**src/rtl/stream_to_sdram_writer_pkg.sv**
```systemverilog
// Shared types and constants for the SDRAM frame writer.
// Address field layout matches the SDRAM-to-VGA read path.
package stream_to_sdram_writer_pkg;

    typedef enum logic [2:0] {
        ST_IDLE   = 3'd0,
        ST_PACK_U = 3'd1,
        ST_PACK_L = 3'd2,
        ST_WRITE  = 3'd3,
        ST_DONE   = 3'd4
    } state_t;

    localparam int ADDR_W    = 25;
    localparam int FRAME_W   = 6;
    localparam int LINE_W    = 10;
    localparam int WORD_W    = 9;
    localparam int PIX_W     = 8;
    localparam int DATA_W    = 16;

    localparam int FRAME_MSB = 24;
    localparam int LINE_LSB  = 9;
    localparam int WORD_LSB  = 0;
    localparam int FRAME_LSB = LINE_LSB + LINE_W;

    localparam int DEF_LINES          = 1024;
    localparam int DEF_WORDS_PER_LINE = 512;

    function automatic logic [ADDR_W-1:0] mk_addr(
        input logic [FRAME_W-1:0] frame,
        input logic [LINE_W-1:0]  line,
        input logic [WORD_W-1:0]  word
    );
        return {frame, line, word};
    endfunction

endpackage

```
**src/rtl/stream_to_sdram_writer.sv**
```systemverilog
// Packs an 8-bit pixel stream into 16-bit words and writes one frame
// into SDRAM through an Avalon-style write master.
module stream_to_sdram_writer
    import stream_to_sdram_writer_pkg::*;
#(
    parameter int LINES          = DEF_LINES,
    parameter int WORDS_PER_LINE = DEF_WORDS_PER_LINE
) (
    input  logic                iCLK,
    input  logic                iRST_N,
    input  logic                iSTART,
    input  logic [FRAME_W-1:0]  iFRAME_ID,
    input  logic                iABORT,
    input  logic [PIX_W-1:0]    iPIX_DATA,
    input  logic                iPIX_VALID,
    output logic                oPIX_READY,
    output logic                oWR_EN,
    output logic [ADDR_W-1:0]   oWR_ADDR,
    output logic [DATA_W-1:0]   oWR_DATA,
    input  logic                iWAIT_REQUEST,
    output logic                oBUSY,
    output logic                oDONE
);

    localparam logic [WORD_W-1:0] WORD_LAST = WORD_W'(WORDS_PER_LINE - 1);
    localparam logic [LINE_W-1:0] LINE_LAST = LINE_W'(LINES - 1);

    state_t              r_state;
    state_t              w_next;
    logic [FRAME_W-1:0]  r_frame;
    logic [LINE_W-1:0]   r_line;
    logic [WORD_W-1:0]   r_word;
    logic [DATA_W-1:0]   r_data;
    logic                r_pix_ready;
    logic                r_wr_en;

    logic                w_accept;
    logic                w_take_u;
    logic                w_take_l;
    logic                w_start;
    logic                w_last_word;
    logic                w_last_line;

    assign w_accept    = (r_state == ST_WRITE) && !iWAIT_REQUEST;
    assign w_take_u    = (r_state == ST_PACK_U) && iPIX_VALID
                         && r_pix_ready && !iABORT;
    assign w_take_l    = (r_state == ST_PACK_L) && iPIX_VALID
                         && r_pix_ready && !iABORT;
    assign w_start     = (r_state == ST_IDLE) && iSTART && !iABORT;
    assign w_last_word = (r_word == WORD_LAST);
    assign w_last_line = (r_line == LINE_LAST);

    always_comb begin
        w_next = r_state;
        unique case (r_state)
            ST_IDLE: begin
                if (w_start) w_next = ST_PACK_U;
            end
            ST_PACK_U: begin
                if (iABORT)        w_next = ST_IDLE;
                else if (w_take_u) w_next = ST_PACK_L;
            end
            ST_PACK_L: begin
                if (iABORT)        w_next = ST_IDLE;
                else if (w_take_l) w_next = ST_WRITE;
            end
            ST_WRITE: begin
                // An issued write is never withdrawn, even on abort.
                if (w_accept) begin
                    if (iABORT)
                        w_next = ST_IDLE;
                    else if (w_last_word && w_last_line)
                        w_next = ST_DONE;
                    else
                        w_next = ST_PACK_U;
                end
            end
            ST_DONE: w_next = ST_IDLE;
            default: w_next = ST_IDLE;
        endcase
    end

    always_ff @(posedge iCLK or negedge iRST_N) begin
        if (!iRST_N) begin
            r_state     <= ST_IDLE;
            r_pix_ready <= 1'b0;
            r_wr_en     <= 1'b0;
        end else begin
            r_state     <= w_next;
            r_pix_ready <= (w_next == ST_PACK_U) || (w_next == ST_PACK_L);
            r_wr_en     <= (w_next == ST_WRITE);
        end
    end

    always_ff @(posedge iCLK or negedge iRST_N) begin
        if (!iRST_N) begin
            r_frame <= '0;
            r_line  <= '0;
            r_word  <= '0;
        end else if (w_start) begin
            r_frame <= iFRAME_ID;
            r_line  <= '0;
            r_word  <= '0;
        end else if (w_accept && !iABORT) begin
            if (!w_last_word) begin
                r_word <= r_word + 1'b1;
            end else if (!w_last_line) begin
                r_word <= '0;
                r_line <= r_line + 1'b1;
            end
        end
    end

    // First byte of a pair lands in the upper half of the word.
    always_ff @(posedge iCLK or negedge iRST_N) begin
        if (!iRST_N) begin
            r_data <= '0;
        end else if (w_take_u) begin
            r_data[15:8] <= iPIX_DATA;
        end else if (w_take_l) begin
            r_data[7:0] <= iPIX_DATA;
        end
    end

    assign oPIX_READY = r_pix_ready;
    assign oWR_EN     = r_wr_en;
    assign oWR_ADDR   = mk_addr(r_frame, r_line, r_word);
    assign oWR_DATA   = r_data;
    assign oBUSY      = (r_state != ST_IDLE);
    assign oDONE      = (r_state == ST_DONE);

endmodule
```
**config.mk**
```make
export PLATFORM = asap7
export DESIGN_NAME = stream_to_sdram_writer
export DESIGN_NICKNAME = d
export VERILOG_FILES = /design/src/rtl/stream_to_sdram_writer_pkg.sv /design/src/rtl/stream_to_sdram_writer.sv
export SDC_FILE = /design/constraint.sdc
export NUM_CORES = 1
export LEC_CHECK = 0
export BUFFER_PORTS_ARGS = -buffer_cell BUFx2_ASAP7_75t_R
export CAP_MARGIN = 20
export CORE_MARGIN = 1
export CORE_UTILIZATION = 45
export CORNER = WC
export DETAILED_ROUTE_END_ITERATION = 8
export GPL_TIMING_DRIVEN = 0
export PLACE_DENSITY = 0.7
export SYNTH_ARGS = -nofsm -noshare
export SYNTH_HDL_FRONTEND = slang
export SYNTH_SLANG_ARGS = --single-unit
```
**constraint.sdc**
```tcl
# times in ps, capacitances in fF
create_clock -name iCLK -period 790 [get_ports iCLK]
set_input_delay 118.5 -clock iCLK [delete_from_list [all_inputs] [get_ports iCLK]]
set_output_delay 118.5 -clock iCLK [all_outputs]
set_load 10 [all_outputs]
```
==> results of run 1 <==
## final cells by class
type / count / area (um^2) / area share (%)
Timing Repair Buffer: 66 / 5.19 / 11.6
Clock buffer: 7 / 0.773 / 1.73
Sequential cell: 46 / 17.4 / 39.1
Inverter: 51 / 2.23 / 5.00
Multi-Input combinational cell: 141 / 14.0 / 31.4
Clock inverter: 1 / 0.0729 / 0.163
Buffer: 11 / 1.04 / 2.32
Tie cell: 46 / 2.01 / 4.51
Tap cell: 64 / 1.87 / 4.18
## routing by layer
layer,vias up,global-route usage [%],part of all wire (%)
M5,0,3.04,6.3
M3,147,14.2,46
M6,0,0,0
M7,-,0,0
M4,46,2.57,9.0
M1,982,-,-
M2,1330,16.2,38
## cells in the mapped netlist (all sizes together)
master and count:
DFFASRHQN 46, TIEHI 1, AO21 21, XNOR2 10, INV 51, OR4 8
AND3 10, OR2 3, OR5 5, OAI21 2, NOR2 27, AND5 5
OA21 6, OA211 1, AND2 20, NAND2 7, OR3 9, BUF 11
XOR2 1, NOR3 1, AND4 5
## final timing paths
check	endpoint	startpoint	depth (start not counted)
max reg2reg	r_line[2]	r_word[1]	6
min reg2reg	r_frame[2]	r_frame[2]	2
min	oWR_DATA[2]	iRST_N	1
max in group asynchronous	r_word[2]	iRST_N	3
min in group iCLK	oWR_DATA[4]	iPIX_DATA[4]	2
max	r_line[2]	r_word[1]	6
## metrics by stage
step / std cells / power (mW) / util [%] / worst slack, ps
floorplan: 295 / 0.146 / - / 315
global placement: 423 / 0.166 / 57.2 / 287
detailed placement: 423 / 0.166 / 57.2 / 286
CTS: 431 / 0.197 / 58.3 / 277
global route: 433 / 0.203 / 59.0 / 262
finish: 433 / 0.196 / 59.0 / 281
## cell usage in the layout, fill, tap and decap left out
cell type | netlist | layout
BUFx2_ASAP7_75t_R | 7 | 76
INVx1_ASAP7_75t_R | 51 | 51
DFFASRHQNx1_ASAP7_75t_R | 46 | 46
TIEHIx1_ASAP7_75t_R | 1 | 46
NOR2x1_ASAP7_75t_R | 27 | 27
AO21x1_ASAP7_75t_R | 21 | 21
AND2x2_ASAP7_75t_R | 20 | 20
AND3x1_ASAP7_75t_R | 10 | 10
XNOR2x2_ASAP7_75t_R | 10 | 10
OR3x1_ASAP7_75t_R | 9 | 9
OR4x1_ASAP7_75t_R | 7 | 7
NAND2x1_ASAP7_75t_R | 7 | 7
OA21x2_ASAP7_75t_R | 6 | 6
AND5x1_ASAP7_75t_R | 5 | 5
BUFx6f_ASAP7_75t_R | 3 | 3
OR5x1_ASAP7_75t_R | 3 | 3
AND4x1_ASAP7_75t_R | 3 | 3
AND4x2_ASAP7_75t_R | 2 | 2
OR5x2_ASAP7_75t_R | 2 | 2
OR2x2_ASAP7_75t_R | 2 | 2
OAI21x1_ASAP7_75t_R | 2 | 2
BUFx10_ASAP7_75t_R | 0 | 2
BUFx12f_ASAP7_75t_R | 0 | 2
BUFx3_ASAP7_75t_R | 1 | 1
OR4x2_ASAP7_75t_R | 1 | 1
XOR2x1_ASAP7_75t_R | 1 | 1
OR2x4_ASAP7_75t_R | 1 | 1
OA211x2_ASAP7_75t_R | 1 | 1
NOR3x1_ASAP7_75t_R | 1 | 1
INVx3_ASAP7_75t_R | 0 | 1
## cells by family after synthesis
kind of cell | count (synthesis) | share of synthesized area (%)
compound gates | 30 | 8.06
flops | 46 | 50.2
simple gates | 100 | 27.1
xor+xnor | 11 | 5.12
other cells | 1 | 0.126
buf+inv | 62 | 9.40
## report_power, final
part | switching [mW] | internal, mW
Clock | 0.0172 | 0.0139
Sequential | 0.00686 | 0.0596
Combinational | 0.0678 | 0.0304
Total | 0.0919 | 0.104
## registers in the layout (all words and copies together) (netlist names)
| register | cells |
|---|---|
| oWR_EN | 1 |
| r_frame | 6 |
| r_word | 9 |
| oWR_DATA | 16 |
| oPIX_READY | 1 |
| r_line | 10 |
| r_state | 3 |
==> impl_results.rst, run 1 <==
.. list-table::
   :header-rows: 1

   * - Metric
     - Value
   * - Gp weighted congestion
     - ~0.53
   * - M4 layer wire length in the routed design
     - 60 um
   * - Pin count of the biggest net entering global routing
     - between 40 and 50
   * - Worst min-delay path category
     - input pin to async pin
   * - Largest vdd supply drop
     - 1700 uV
   * - Final period demand of the worst path
     - 509 ps
   * - Starting density of the core
     - 45.9%
   * - Area inside the core boundary
     - roughly 76 um^2
   * - Routed wire length on M3
     - 308 um
   * - Clock transition at the registers of the reported paths
     - 68 ps
   * - Nature of the critical path endpoint
     - flop
   * - Sum of negative setup slack
     - 0 ps
   * - Final slew viol count
     - 0
   * - PD cells
     - 4400 mW/mm^2
   * - Number of distinct standard cells referenced by the synthesized netlist
     - 27
   * - Total of fill cells in the finished design
     - 438
   * - Wire length of the first global-routing pass
     - 1080 um
   * - Largest stage delay, worst path
     - 127 ps
   * - Sink count of the clock tree
     - 46
   * - Post-detail-place hpwl
     - 507 um
   * - Measured slew at the worst slew-check pin
     - roughly 130 ps
   * - Startpoint type of the worst setup path
     - flop
   * - Avg Inst Size Synth
     - 0.139 um^2
   * - Die boundary height
     - 10.8 um
   * - Sequential cell area fraction in the yosys report
     - 50.2%
   * - Net count reported at finish
     - 388
   * - All-layer global routing usage
     - 7.31%
   * - Vias per cell
     - approximately 5.8
   * - Critical-path cell list
     - OR4x2 -> OR5x1 -> OR4x1 -> NAND2x1 -> OA211x2 -> BUFx2
   * - Mapped Area
     - between 30 and 40 um^2
   * - Via Count
     - 2505
   * - Warnings from Yosys
     - 1
   * - Buf+Inv Stages, Crit Path
     - 1
   * - Flops & latches, synth
     - 46
   * - Detailed-route DRC error count
     - 0
   * - Maximum level of the CTS H-tree
     - 2
   * - Area after detailed placement
     - about 43 um^2
   * - Boundary Pins
     - 65
   * - Share of the clock period used by the worst path
     - 64.4%
   * - Buffer depth of the longest clock path
     - 2
   * - Initial DRT Pass Iterations
     - 4
   * - Number of CTS-inserted buffers
     - 5
   * - Worst hold slack
     - 17.9 ps
   * - Routed wire length
     - 666 um
   * - Overflow after GRT
     - 0
   * - Achievable clock frequency
     - 1970 MHz
   * - CTS tree
     - done
   * - Area share of the largest cell type after synthesis
     - 50.2%
   * - Endpoints failing setup
     - 0
   * - RSZ-0062 raised after global routing
     - no
   * - Result of the run
     - finished, final reports clean
   * - Final setup skew
     - around 11 ps
   * - Layout area overhead
     - 28.4%
   * - Endpoints failing hold
     - 0
   * - Number of antenna diodes
     - 0
   * - Worst-path maximum fanout
     - 5
   * - Main area contributors after synthesis
     - DFFASRHQNx1_ASAP7_75t_R, NOR2x1_ASAP7_75t_R, INVx1_ASAP7_75t_R
   * - I/O Buffers
     - 64
   * - 1st-iter DRT viols
     - 25
   * - Routed wirelength normalized by instance count
     - approximately 1.5 um
   * - Detailed-routing wirelength on M2
     - around 250 um
   * - Crit path max-delay cell type
     - DFFASRHQNx1_ASAP7_75t_R
   * - Pleak
     - about 480 nW
   * - Via count of the first global-routing pass
     - approximately 2.5k
   * - Hold buffer count at CTS
     - 0
   * - Cts repair resizes
     - 0
   * - Biggest area consumer among synthesized cells
     - DFFASRHQNx1_ASAP7_75t_R
   * - CP arrival
     - 567 ps
   * - Number of nets still failing antenna checks after routing
     - 0
   * - Top delay family on crit path
     - simple AND/OR/NAND/NOR gates
   * - Data required time of the worst path
     - ~850 ps
   * - Critical path class
     - flop to flop
   * - Clock tree root buffer cell
     - BUFx2_ASAP7_75t_R
   * - Share of layout cells above drive strength 1
     - 35.2%
   * - Die area
     - 116 um^2
   * - Row count
     - 32
   * - Slack of the worst reg-to-reg path
     - 281 ps
   * - Design Area, Final
     - between 40 and 50 um^2
   * - Synthesized instance count
     - 250
   * - Max_cap viols
     - 0
   * - Horizontal extent of the die
     - 10.8 um
   * - Clock insertion delay at the later pin of the skew report
     - 85 ps
   * - Setup repair bufs after CTS
     - 0
   * - Max transition margin
     - approximately 58%
Power figures use the tool's default switching activity.
==> inputs of run 2 (changes only) <==
ABC_AREA = 1   (was unset)
PLACE_DENSITY = 0.72   (was 0.7)
clock period = 420 ps   (was 790 ps; I/O delays follow)
==> impl_results.rst, run 2 <==
.. list-table::
   :header-rows: 1

   * - Metric
     - Value
   * - Layout area overhead
     - 30.7%
   * - Largest vdd supply drop
     - 2630 uV (+55%)
   * - Main area contributors after synthesis
     - DFFASRHQNx1_ASAP7_75t_R, NOR2x1_ASAP7_75t_R, NAND2x1_ASAP7_75t_R
   * - Detailed-route DRC error count
     - 0 (unchanged)
   * - Die boundary height
     - 11.3 um (+5.1%)
   * - Die area
     - 128 um^2 (+10%)
   * - Sequential cell area fraction in the yosys report
     - 44.5% (-5.7 points)
   * - Wire length of the first global-routing pass
     - 1230 um (+14%)
   * - Horizontal extent of the die
     - 11.3 um (+5.1%)
   * - Top delay family on crit path
     - flip-flops
   * - Flops & latches, synth
     - 46 (unchanged)
   * - Initial DRT Pass Iterations
     - 2 (-2)
   * - Area share of the largest cell type after synthesis
     - 44.5% (-5.7 points)
   * - Slack of the worst reg-to-reg path
     - 17 ps (-265 ps)
   * - Area after detailed placement
     - 47.8 um^2 (+11%)
   * - Cell seen most often among critical-path stages
     - BUFx2_ASAP7_75t_R
   * - Critical path class
     - flop to primary output
   * - FF-to-FF path depth
     - 8 (+2)
   * - Final setup skew
     - 12.0 ps (+1.42 ps)
   * - Warnings from Yosys
     - 1 (unchanged)
   * - Achievable clock frequency
     - 2460 MHz
   * - Biggest area consumer among synthesized cells
     - DFFASRHQNx1_ASAP7_75t_R
   * - Final period demand of the worst path
     - 407 ps
   * - Synthesized instance count
     - 282 (+13%)
   * - M4 Use GR
     - 2.73% (+0.16 points)
   * - Critical-path cell list
     - BUFx2 -> NAND2x1 -> BUFx2
   * - Max transition margin
     - 58.5% (+0.49 points)
   * - Commonest non-fill, non-tap cell in the layout
     - BUFx2_ASAP7_75t_R
   * - Buf+Inv Stages, Crit Path
     - 2 (+1)
   * - Measured slew at the worst slew-check pin
     - 133 ps (-1.58 ps)
   * - Boundary Pins
     - 65 (unchanged)
   * - Capturing point of the worst reg2reg path
     - r_frame[5]
   * - CTS tree
     - done
   * - Routed wire length
     - 752 um (+13%)
   * - Data required time of the worst path
     - 357 ps (-492 ps)
   * - Setup Slack @ Placement
     - -18.2 ps (-304 ps)
   * - Routed wirelength normalized by instance count
     - 1.50 um (-2.2%)
   * - All-layer global routing usage
     - 7.37% (+0.063 points)
   * - Gp weighted congestion
     - 0.518 (-2.2%)
   * - PD cells
     - 7840 mW/mm^2 (+78%)
   * - Nature of the critical path endpoint
     - primary output
   * - Overflow after GRT
     - 0 (unchanged)
   * - Number of nets still failing antenna checks after routing
     - 0 (unchanged)
   * - Hold Path Cell Cnt
     - 3
   * - M2 routing resource usage after global routing
     - 15.1% (-1.1 points)
   * - Worst min-delay path category
     - input pin to flop
   * - Post-detail-place hpwl
     - 525 um (+3.5%)
   * - Net count reported at finish
     - 451 (+16%)
   * - Share of layout cells above drive strength 1
     - 35.0% (-0.28 points)
   * - Core utilization of the finished layout
     - 60.1% (+1.1 points)
   * - Leading register cell type out of synthesis
     - DFFASRHQNx1_ASAP7_75t_R
   * - Worst-path maximum fanout
     - 3 (-2)
   * - Clock tree root buffer cell
     - BUFx2_ASAP7_75t_R
   * - Via Count
     - 2770 (+11%)
   * - Share of the clock period used by the worst path
     - 97.0%
   * - Starting density of the core
     - 46.0% (about the same)
   * - Max FFs per register
     - 16 (unchanged)
   * - Launching point of the worst reg2reg path
     - r_state[0]
   * - Sink count of the clock tree
     - 46 (unchanged)
   * - I/O Buffers
     - 64 (unchanged)
   * - Startpoint type of the worst setup path
     - flop
   * - Endpoint of the worst hold-timing path
     - oWR_DATA[3]
   * - Via count of the first global-routing pass
     - 2800 (+14%)
   * - Max_cap viols
     - 0 (unchanged)
   * - Clock transition at the registers of the reported paths
     - 75 ps (+8 ps)
   * - Design Area, Final
     - 51.2 um^2 (+15%)
   * - Endpoints failing setup
     - 0 (unchanged)
   * - Avg Inst Size Synth
     - 0.139 um^2 (about the same)
   * - Result of the run
     - finished, final reports clean
   * - Number of antenna diodes
     - 0 (unchanged)
   * - Pin count of the biggest net entering global routing
     - 47 (unchanged)
   * - Total Power
     - 402 uW (+100%)
   * - Worst-case setup margin in the final layout
     - 12.7 ps (-269 ps)
   * - Final slew viol count
     - 0 (unchanged)
   * - Endpoints failing hold
     - 0 (unchanged)
   * - Row count
     - 34 (+6.3%)
   * - Area inside the core boundary
     - 85.3 um^2 (+13%)
   * - Commonest cells after routing, fill and taps aside
     - BUFx2_ASAP7_75t_R, DFFASRHQNx1_ASAP7_75t_R, TIEHIx1_ASAP7_75t_R
   * - Largest stage delay, worst path
     - 130 ps (+3 ps)
   * - Global-route layer with the greatest usage
     - M3
   * - M3 track utilization from global routing
     - 15.7% (+1.5 points)
   * - 1st-iter DRT viols
     - 55 (+120%)
   * - Number of CTS-inserted buffers
     - 5 (unchanged)
   * - Vias per cell
     - 5.54 (-4.2%)
   * - Mapped Area
     - 39.2 um^2 (+13%)
   * - Share of async-settable or async-resettable flops after synthesis
     - 100% (unchanged)
   * - Clock insertion delay at the later pin of the skew report
     - 88 ps (+2 ps)
   * - Number of distinct standard cells referenced by the synthesized netlist
     - 24 (-11%)
   * - Pleak
     - 553 nW (+15%)
   * - Worst hold slack
     - 17.5 ps (-0.386 ps)
   * - Most frequent cells after synthesis
     - DFFASRHQNx1_ASAP7_75t_R, INVx1_ASAP7_75t_R, NOR2x1_ASAP7_75t_R
   * - Crit path max-delay cell type
     - DFFASRHQNx1_ASAP7_75t_R
   * - Maximum level of the CTS H-tree
     - 2 (unchanged)
   * - Origin of the worst min-delay path
     - iPIX_DATA[3]
   * - Buffer depth of the longest clock path
     - 2 (unchanged)
   * - CP arrival
     - 344 ps (-223 ps)
run 2: cell types whose count changed in the layout (fill, tap and decap cells not counted), moves of 7 or more:
cell,before,now
OAI21x1_ASAP7_75t_R,2,17
OR3x1_ASAP7_75t_R,9,0
AOI21x1_ASAP7_75t_R,0,10
NOR2x2_ASAP7_75t_R,0,7
BUFx2_ASAP7_75t_R,76,97
AO21x1_ASAP7_75t_R,21,28
INVx2_ASAP7_75t_R,0,8
NAND2x1_ASAP7_75t_R,7,31
XNOR2x2_ASAP7_75t_R,10,0
XOR2x2_ASAP7_75t_R,0,9
NAND3x1_ASAP7_75t_R,0,11
AND2x2_ASAP7_75t_R,20,2
run 2: worst max path at each step:
stage	cells after the start	startpoint	slack, ps	end
finish	3	r_state[2]	13	oBUSY
global route	3	r_state[2]	-0.8	oBUSY
CTS	3	r_state[2]	0.03	oDONE
detailed placement	7	r_state[1]	-18	r_word[0]
global placement	7	r_state[1]	-15	r_word[0]
floorplan	7	r_word[7]	2	r_word[0]
run 2: logic make-up (layout without fill, tap and decap cells):
| kind of cell | Yosys count | in the layout | share of synthesized area, % |
|---|---|---|---|
| and+or+nand+nor | 107 | 107 | 28.8 |
| xor gates and xnor gates | 9 | 9 | 3.68 |
| other | 1 | 46 | 0.112 |
| buffers and inverters | 64 | 169 | 8.63 |
| AOI/OAI and AO/OA | 55 | 55 | 14.3 |
| DFF | 46 | 46 | 44.5 |
run 2: metrics by stage:
step	instances	TNS [ps]
finish	500	0
global route	500	-0.823
CTS	487	0
detailed placement	459	-210
global placement	459	-148
floorplan	327	0
run 2: where the power goes:
part | internal, mW | leakage, nW | switching [mW]
Combinational | 0.0694 | 444 | 0.155
Clock | 0.0126 | 8.60 | 0.0351
Sequential | 0.114 | 100 | 0.0148
Total | 0.196 | 553 | 0.205
run 2: area by class of cell:
type / count / area (um^2)
plain buffers: 7 / 0.744
clock buffers: 5 / 0.365
clock inverters: 3 / 0.248
fillers: 494 / 34.0
inverters: 57 / 2.73
multi-input cells: 171 / 18.3
flip-flops and latches: 46 / 17.4
well taps: 68 / 1.98
tie cells: 46 / 2.01
repair buffers: 97 / 7.39
run 2: timing repair:
action | in CTS | in global routing
pin swaps | 0 | 2
endpoints found under the setup margin | 21 | 24
gates resized for setup | 1 | 7
endpoints found under the hold margin | 14 | 23
hold buffers | 14 | 4
setup buffers | 6 | 8
run 2: routing by layer:
layer | share of wire [%] | vias to the layer above | routed length [um]
M1 | - | 1117 | -
M2 | 36 | 1470 | 267
M3 | 49 | 152 | 369
M4 | 11 | 31 | 81
M5 | 4.5 | 0 | 34
M6 | 0 | 0 | 0
M7 | 0 | - | 0
run 2: worst reg2reg max path: cells and delay by family, from the launching register on:
kind	cells	stage delay (ps)
buffers and inverters	3	134
and+or+nand+nor	4	109
DFF	1	108
AOI/OAI and AO/OA	1	28
